<file path="src/rtl/serial_to_parallel_reg.sv">
// MSB-first bit-serial receiver: assembles WIDTH-bit words and hands them to a
// parallel consumer through a single holding register with valid/ready.
module serial_to_parallel_reg #(
    parameter int unsigned WIDTH = 32,
    parameter int unsigned CNT_W = 6
) (
    input  logic             clk,
    input  logic             reset,
    input  logic             flush,
    input  logic             sin,
    input  logic             sin_valid,
    output logic             sin_ready,
    output logic [WIDTH-1:0] out,
    output logic             out_valid,
    input  logic             out_ready,
    output logic [CNT_W-1:0] bit_count,
    output logic             overrun
);

    logic [WIDTH-1:0] shift_q;
    logic [WIDTH-1:0] out_q;
    logic [CNT_W-1:0] cnt_q;
    logic             out_valid_q;
    logic             overrun_q;

    logic             last_bit;
    logic             ready;
    logic             accept;
    logic             complete;
    logic             consume;
    logic [WIDTH-1:0] next_word;

    always_comb begin
        last_bit  = (cnt_q == CNT_W'(WIDTH - 1));
        // Stall only when the incoming bit would finish a word with nowhere to go.
        ready     = !(last_bit && out_valid_q && !out_ready);
        accept    = sin_valid && ready && !flush;
        complete  = accept && last_bit;
        consume   = out_valid_q && out_ready;
        next_word = {shift_q[WIDTH-2:0], sin};
    end

    always_ff @(posedge clk or negedge reset) begin
        if (!reset) begin
            shift_q     <= '0;
            cnt_q       <= '0;
            out_q       <= '0;
            out_valid_q <= 1'b0;
            overrun_q   <= 1'b0;
        end else begin
            if (sin_valid && !ready)
                overrun_q <= 1'b1;

            if (flush) begin
                shift_q <= '0;
                cnt_q   <= '0;
            end else if (accept) begin
                shift_q <= next_word;
                cnt_q   <= last_bit ? '0 : cnt_q + 1'b1;
            end

            // A completion in the same cycle as a consume reloads without a bubble.
            if (complete) begin
                out_q       <= next_word;
                out_valid_q <= 1'b1;
            end else if (consume) begin
                out_valid_q <= 1'b0;
            end
        end
    end

    assign sin_ready = ready;
    assign out       = out_q;
    assign out_valid = out_valid_q;
    assign bit_count = cnt_q;
    assign overrun   = overrun_q;

endmodule

</file>
<file path="config.mk">
export PLATFORM = asap7
export DESIGN_NAME = serial_to_parallel_reg
export DESIGN_NICKNAME = d
export VERILOG_FILES = /design/src/rtl/serial_to_parallel_reg.sv
export SDC_FILE = /design/constraint.sdc
export NUM_CORES = 1
export LEC_CHECK = 0
export BUFFER_PORTS_ARGS = -buffer_cell BUFx2_ASAP7_75t_R
export CAP_MARGIN = 0
export CORE_MARGIN = 0.75
export CORE_UTILIZATION = 45
export CORNER = BC
export DETAILED_ROUTE_END_ITERATION = 8
export PLACE_DENSITY = 0.72
export SLEW_MARGIN = 20
export SYNTH_ARGS = -nofsm -noshare
export SYNTH_HDL_FRONTEND = slang
export SYNTH_SLANG_ARGS = --single-unit
</file>
<file path="constraint.sdc">
# times in ps, capacitances in fF
create_clock -name clk -period 290 [get_ports clk]
set_input_delay 87 -clock clk [delete_from_list [all_inputs] [get_ports clk]]
set_output_delay 87 -clock clk [all_outputs]
set_load 5 [all_outputs]
</file>
==> results of run 1 <==
## sequential cells by signal, summed over array words and instances (netlist names)
register   cells
out           32
shift_q       31
bit_count      6
out_valid      1
overrun        1
## kinds of logic (layout without fill, tap and decap cells)
logic type / count (synthesis) / count (layout)
AO/OA/AOI/OAI: 103 / 103
AND/OR/NAND/NOR: 49 / 49
flip-flops: 71 / 71
other: 1 / 71
XOR/XNOR: 1 / 1
buffers and inverters: 67 / 112
## metal layers
| metal | global-route usage (%) | vias to the layer above |
|---|---|---|
| M7 | 0 | - |
| M6 | 0 | 0 |
| M5 | 2.45 | 0 |
| M4 | 1.93 | 26 |
| M3 | 13.8 | 187 |
| M2 | 18.0 | 1744 |
| M1 | - | 1147 |
## per-stage QoR
step	total power [mW]	instances	hold slack, ps	setup slack, ps
2_1_floorplan	0.350	362	39.6	42.3
3_3_place_gp	0.363	470	41.4	27.3
3_5_place_dp	0.364	470	41.9	25.6
4_1_cts	0.583	483	40.6	20.6
5_1_grt	0.598	483	42.2	14.3
6_report	0.581	483	40.3	20.9
## cell usage in the layout (no fill, tap or decap), drive strengths merged, types with 2 or more instances in the layout
master	count
OR3	2
AND3	33
AOI211	30
INV	43
DFFASRHQN	71
OA21	33
AOI21	33
BUF	69
OA211	4
OR4	4
AO21	2
NOR2	4
TIEHI	71
OR2	2
## power by group through the flow
stage          registers (mW)  clock network [mW]  logic (mW)
6_report                0.297               0.226      0.0581
5_1_grt                 0.298               0.238      0.0621
4_1_cts                 0.297               0.227      0.0579
3_5_place_dp            0.306                   0      0.0578
3_3_place_gp            0.306                   0      0.0571
2_1_floorplan           0.304                   0      0.0462
## worst min path at each step
| stage | to | slack (ps) | startpoint |
|---|---|---|---|
| after floorplan | out[31]$_DFFE_PN0P_ | 40 | shift_q[30]$_DFFE_PN0P_ |
| final | out[23]$_DFFE_PN0P_ | 40 | shift_q[22]$_DFFE_PN0P_ |
| after detailed placement | out[31]$_DFFE_PN0P_ | 42 | shift_q[30]$_DFFE_PN0P_ |
| after global placement | out[31]$_DFFE_PN0P_ | 41 | shift_q[30]$_DFFE_PN0P_ |
| after global routing | out[7]$_DFFE_PN0P_ | 42 | shift_q[6]$_DFFE_PN0P_ |
| after CTS | out[23]$_DFFE_PN0P_ | 41 | shift_q[22]$_DFFE_PN0P_ |
## critical path, stage by stage, from the launching register on
cell and delay, ps:
DFFASRHQNx1 60, NOR2x2 14, AND5x2 35, INVx4 6, BUFx2 19
## final cells by class
cell class              instances  share of cell area [%]
well taps                      76                    3.81
tie cells                      71                    5.33
inverters                      43                    3.38
flip-flops and latches         71                    46.2
repair buffers                 56                    7.66
clock buffers                  13                    2.35
multi-input cells             153                    31.2
==> impl_metrics.toml, run 1 <==
[status]
outcome = "finished clean"

[setup_path]
r2r_end = "shift_q[17]$_DFFE_PN0P_"
startpoint = "bit_count[0]$_DFFE_PN0P_"
critPathArrivalTime_ps = 182
reg2reg_depth = 7
crit_path_max_fanout = 5
cp-end-kind = "primary output"
required_ps = 203
crit_path_start_kind = "flop"
rrSetupSlack_ps = 61
crit_type = "flop to primary output"
crit_end = "sin_ready"
rr_startpoint = "bit_count[0]$_DFFE_PN0P_"

[clocking]
clk_latency_ps = 45
cts_setup_buffers = 0
cts_made_buffers = 9
clk_pin_slew_ps = 24
cts_buffer_depth = 2
hold_buffers = 0
htree_num_levels = 3
clock_sinks = 71
cts_resized = 0
cts-root-buf = "BUFx2"
cts_tree = "built"

[grt]
grt_pass1_vias = 2972
gr-total-overflow = 0
grt_use_total_pct = 7.32
grt_max_degree = 39
grt_pass1_wl_um = 1420

[layout]
drive_gt1_share_pct = 29.0
multiInputGateArea_sq_um = 18.2
antenna_cells = 0
utilization_pct = 54.2
syn2layout_area_growth_pct = 17.5
fin_nets = 411
register_area_sq_um = 26.9
fin_area_sq_um = 58.2
fill_cells = 553

[pwr]
leakage_nw = 29.2
intPower_mw = 0.409
ir_drop_uv = 3440
combPwrFrac_pct = 10.0
p_switching_mw = 0.172
seq_power_share_pct = 51.2
switching_share_pct = 29.6
p_per_area_nw_per_um2 = 9980
power_frac_clock_pct = 38.8

[yosys]
synth_xor_area_share_pct = 0.324
synthDistinctLibCells = 28
netlist_area_sq_um = 49.6
synth_compound_area_share_pct = 26.7
synth_area_leaders = "DFFASRHQNx1 54%, AOI211x1 11%, AOI21x1 7.8%, OA21x2 6.8%, AND3x1 5.8%"
synthTopCellsByCount = "71 x DFFASRHQNx1, 40 x INVx1, 33 x AND3x1, 33 x AOI21x1, 33 x OA21x2"
netlist.area_leader.share_pct = 54.3
synth_comb_area_leader = "compound AO/OA/AOI/OAI gates"
ys_async_sr_fraction_pct = 100
synth_area_per_cell_sq_um = 0.170
yosys.area_share.simple_pct = 9.71
yosysTopAreaCell = "DFFASRHQNx1"
synth_ff_type = "DFFASRHQNx1"
yosys_warnings = 1
yosys.area_share.adder_pct = 0
ys_seq_elements = 71
seq_area_frac_synth_pct = 54.3
yosysMostFrequentCell = "DFFASRHQNx1"
netlist_instances = 292

[place]
numPortBuffers = 46
place.gp.congestion = 0.502
dpl.hpwl_um = 553
place_area_sq_um = 56.9

[detailed_routing]
vias = 3104
wl_m4_um = 67
drtIter0Drc = 106
drc = 0
vias_per_cell = 6.43
firstDrtPassIters = 2
drt-m2-wl_um = 332
ant_nets = 0
wirelength_um = 813
top_layer = "M5"
wl_m3_um = 390
wire_per_inst_um = 1.68

[timing]
slew_viol_final = 0
tns_ps = 0
finalCritPeriodShare_pct = 92.8
rsz0062_at_grt = "false"
fin_skew_ps = 3.75
worstMarginPinSlew_ps = 93.9
timing.fmax_ghz = 3.72
final_hold_viol_count = 0
setup_violations = 0
finalCriticalPeriod_ps = 269
relSlewSlack_pct = 70.7

[floorplanning]
fp-row-count = 38
start_util_pct = 46.1
die_y_um = 12.0
core_area_sq_um = 107
die_x_um = 12.0
die_area_sq_um = 144
ios = 47

[worst_hold_path]
hold_depth = 1
hp-class = "flop to flop"

[job]
cap_viol_max_count = 0
No activity file was read; power rests on OpenSTA's default activity.
==> inputs of run 2 (changes only) <==
Settings changed: PLACE_DENSITY 0.72 to 0.66.
Clock period 290 ps to 300 ps, I/O delays scaled along.
==> run 2 against run 1 <==
  * Sequential power is 3% lower
  * Wire length is 3.1% higher
  * Design area did not move
  * Via count fell by 0.48%
  * Critical endpoint unchanged
==> impl_metrics.toml, run 2 (synthesized netlist as in run 1, its figures left out) <==
[worst_hold_path]
holdPathEnd = "out[3]$_DFFE_PN0P_"
worstHoldStart = "shift_q[2]$_DFFE_PN0P_"
hp-class = "flop to flop"
hold_depth = 1

[grt]
grt_pass1_wl_um = 1450
grt_use_total_pct = 7.63
grt_pass1_vias = 2977
grt_use_m3_pct = 14.9
grtUsagem4_pct = 2.58
gr-total-overflow = 0
grt_max_degree = 46
grt_util_m2_pct = 17.3
busiest_layer = "M2"

[place]
dpl.hpwl_um = 548
numPortBuffers = 46
place.gp.congestion = 0.523
place_area_sq_um = 56.7

[setup_path]
cp-end-kind = "primary output"
crit_path_start_kind = "flop"
critPathMaxStageDelay_ps = 60
r2r_end = "shift_q[26]$_DFFE_PN0P_"
reg2reg_depth = 6
path_buf_inv = 2
crit_path_max_fanout = 5
rr_startpoint = "bit_count[0]$_DFFE_PN0P_"
cp_top_family = "flip-flops"
cp_cell_sequence = "NOR2x2, AND5x2, INVx4, BUFx2"
critPathArrivalTime_ps = 187
crit_path_top_delay_cell = "DFFASRHQNx1"
crit_type = "flop to primary output"
rrSetupSlack_ps = 89
required_ps = 210

[pwr]
intPower_mw = 0.399
power_mw = 0.574
p_per_area_nw_per_um2 = 9850
p_switching_mw = 0.174
switching_share_pct = 30.4
ir_drop_uv = 3160
power_frac_clock_pct = 40.2
combPwrFrac_pct = 9.7
leakage_nw = 29.2
seq_power_share_pct = 50.1

[clocking]
clk_latency_ps = 46
cts_setup_buffers = 0
cts-root-buf = "BUFx2"
hold_buffers = 0
clock_sinks = 71
cts_made_buffers = 9
cts_tree = "built"
htree_num_levels = 3
clk_pin_slew_ps = 26
cts_resized = 0
cts_buffer_depth = 2

[detailed_routing]
drtIter0Drc = 90
firstDrtPassIters = 4
ant_nets = 0
wirelength_um = 838
vias = 3089
wire_per_inst_um = 1.73
vias_per_cell = 6.38
drc = 0

[layout]
fill_cells = 578
syn2layout_area_growth_pct = 17.5
multiInputGateArea_sq_um = 18.2
register_area_sq_um = 26.9
largest_reg_flops = 32
fin_area_sq_um = 58.2
antenna_cells = 0
final_cell_mix = "71 x DFFASRHQNx1, 71 x TIEHIx1, 56 x BUFx2, 40 x INVx1"
drive_gt1_share_pct = 29.2
fin_nets = 410

[floorplanning]
die_x_um = 12.0
ios = 47
die_area_sq_um = 144
start_util_pct = 46.1
core_area_sq_um = 107
fp-row-count = 38
die_y_um = 12.0

[timing]
finalCritPeriodShare_pct = 92.3
rsz0062_at_grt = "false"
tns_ps = 0
worstMarginPinSlew_ps = 100
finalCriticalPeriod_ps = 277
timing.fmax_ghz = 3.61
slew_viol_final = 0
relSlewSlack_pct = 68.7
final_hold_viol_count = 0
fin_skew_ps = 3.64
setup_violations = 0

[status]
outcome = "finished clean"

[job]
cap_viol_max_count = 0
run 2: worst max path at each step:
stage,depth (start not counted),slack [ps],to,from
after floorplan,4,46,sin_ready,out_ready
after global placement,5,28,sin_ready,out_ready
after detailed placement,5,29,sin_ready,out_ready
after CTS,4,22,sin_ready,bit_count[0]$_DFFE_PN0P_
after global routing,4,14,sin_ready,bit_count[0]$_DFFE_PN0P_
final,4,23,sin_ready,bit_count[0]$_DFFE_PN0P_
run 2: metrics by stage:
step | cells | worst slack [ps] | util, % | hold slack (ps)
6_report | 484 | 23.1 | 54.2 | 41.0
5_1_grt | 484 | 13.7 | 54.2 | 42.1
4_1_cts | 484 | 22.3 | 54.2 | 40.2
3_5_place_dp | 469 | 28.9 | 52.8 | 42.1
3_3_place_gp | 469 | 28.3 | 52.8 | 42.0
2_1_floorplan | 362 | 46.3 | - | 39.6
run 2: metal layers:
layer  up-vias  wire length (um)
M1        1147                 -
M2        1745               324
M3         162               412
M4          35                76
M5           0                25
M6           0                 0
M7           -                 0
run 2: cell type report:
class                           count  area share [%]
Clock inverter                      2           0.250
Clock buffer                       13            2.35
Sequential cell                    71            46.2
Multi-Input combinational cell    153            31.2
Timing Repair Buffer               55            7.41
Tie cell                           71            5.33
Inverter                           43            3.38
Tap cell                           76            3.81
run 2: power groups by stage:
stage	Sequential (mW)	Clock [mW]	Combinational (mW)
2_1_floorplan	0.294	0	0.0447
3_3_place_gp	0.296	0	0.0553
3_5_place_dp	0.296	0	0.0558
5_1_grt	0.288	0.245	0.0598
4_1_cts	0.287	0.234	0.0559
6_report	0.287	0.231	0.0559
==> inputs of run 3 (changes only) <==
Settings changed: CTS_BUF_LIST set to BUFx4_ASAP7_75t_R BUFx8_ASAP7_75t_R.
==> run 3 against run 2 <==
  * Total power fell by 1.1%
  * Clock skew down 0.82 ps
  * Sequential cell count stayed put
  * Worst hold slack improved by 0.78 ps
  * Via count barely moved
  * Die area stayed put
  * Design area is 0.10% lower
  * Utilization shrank 0.054 points
  * Critical path type unchanged
  * Critical endpoint unchanged
==> impl_metrics.toml, run 3 (synthesized netlist as in run 1, its figures left out) <==
[timing]
timing.fmax_ghz = 3.64
finalCriticalPeriod_ps = 275
relSlewSlack_pct = 60.6
slew_viol_final = 0
worstMarginPinSlew_ps = 126
setup_violations = 0
rsz0062_at_grt = "false"
fin_ws_ps = 25.0
tns_ps = 0
fin_skew_ps = 2.82
hold_ws_ps = 41.7
final_hold_viol_count = 0
finalCritPeriodShare_pct = 91.7

[pwr]
seq_power_share_pct = 50.8
combPwrFrac_pct = 9.9
p_per_area_nw_per_um2 = 9750
power_mw = 0.567
power_frac_clock_pct = 39.3
ir_drop_uv = 2880
switching_share_pct = 30.7
leakage_nw = 29.1
p_switching_mw = 0.174
intPower_mw = 0.393

[layout]
fin_area_sq_um = 58.2
final_cell_count_no_fill = 484
syn2layout_area_growth_pct = 17.4
largest_reg_flops = 32
final_cell_mix = "71 x DFFASRHQNx1, 71 x TIEHIx1, 46 x BUFx2, 40 x INVx1"
antenna_cells = 0
fin_nets = 410
utilization_pct = 54.1
drive_gt1_share_pct = 29.2

[place]
place_ws_ps = 28.9
place_area_sq_um = 56.7
place.gp.congestion = 0.523
dp.cells = 469
dpl.hpwl_um = 548
numPortBuffers = 46

[floorplanning]
start_util_pct = 46.1
ios = 47
die_x_um = 12.0
fp-row-count = 38
die_area_sq_um = 144
core_area_sq_um = 107
die_y_um = 12.0

[grt]
grt_use_total_pct = 7.73
grt_pass1_wl_um = 1460
grt_max_degree = 46
grt_pass1_vias = 2995
gr-total-overflow = 0

[detailed_routing]
firstDrtPassIters = 4
vias_per_cell = 6.39
wirelength_um = 841
wire_per_inst_um = 1.74
vias = 3092
drt-m2-wl_um = 319
drtIter0Drc = 107
wl_m3_um = 416
wl_m4_um = 78
ant_nets = 0
drc = 0

[clocking]
hold_buffers = 0
cts_made_buffers = 9
cts_buffer_depth = 2
cts_resized = 0
clk_latency_ps = 46
clock_sinks = 71
cts_setup_buffers = 0
htree_num_levels = 3
cts-root-buf = "BUFx4"
cts_tree = "built"
clk_pin_slew_ps = 17

[setup_path]
crit_type = "flop to primary output"
critPathArrivalTime_ps = 185
crit_path_start_kind = "flop"
r2r_end = "out[25]$_DFFE_PN0P_"
crit_path_max_fanout = 5
rr_startpoint = "bit_count[0]$_DFFE_PN0P_"
cp-end-kind = "primary output"
reg2reg_depth = 5
required_ps = 210
rrSetupSlack_ps = 90

[worst_hold_path]
holdPathEnd = "out[3]$_DFFE_PN0P_"
hp-class = "flop to flop"
worstHoldStart = "shift_q[2]$_DFFE_PN0P_"
hold_depth = 1

[job]
cap_viol_max_count = 0

[status]
outcome = "finished clean"
run 3: worst max path at each step:
stage	start	endpoint	slack, ps	depth (start not counted)
global placement	out_ready	sin_ready	28	5
finish	bit_count[0]$_DFFE_PN0P_	sin_ready	25	4
CTS	bit_count[0]$_DFFE_PN0P_	sin_ready	24	4
detailed placement	out_ready	sin_ready	29	5
global route	bit_count[0]$_DFFE_PN0P_	sin_ready	16	4
floorplan	out_ready	sin_ready	46	4
run 3: area by class of cell:
| type | count | area [sq um] |
|---|---|---|
| Multi-Input combinational cell | 153 | 18.2 |
| Tap cell | 76 | 2.22 |
| Timing Repair Buffer | 55 | 4.32 |
| Sequential cell | 71 | 26.9 |
| Clock buffer | 11 | 1.20 |
| Clock inverter | 4 | 0.262 |
| Fill cell | 582 | 49.3 |
| Tie cell | 71 | 3.11 |
| Inverter | 43 | 1.97 |
run 3: critical path, stage by stage (launching register included):
cell and delay (ps):
DFFASRHQNx1 58, NOR2x2 14, AND5x2 36, INVx4 8, BUFx2 20
run 3: power groups by stage:
stage	clock (mW)	combinational, mW	sequential, mW
after detailed placement	0	0.0558	0.296
after global placement	0	0.0553	0.296
after CTS	0.226	0.0559	0.289
after global routing	0.238	0.0599	0.289
final	0.223	0.0561	0.288
after floorplan	0	0.0447	0.294
run 3: per-layer routing:
layer | share of wire [%] | GRT usage, %
M4 | 9.3 | 2.74
M3 | 49 | 15.0
M7 | 0 | 0
M6 | 0 | 0
M5 | 3.2 | 3.10
M2 | 38 | 17.3
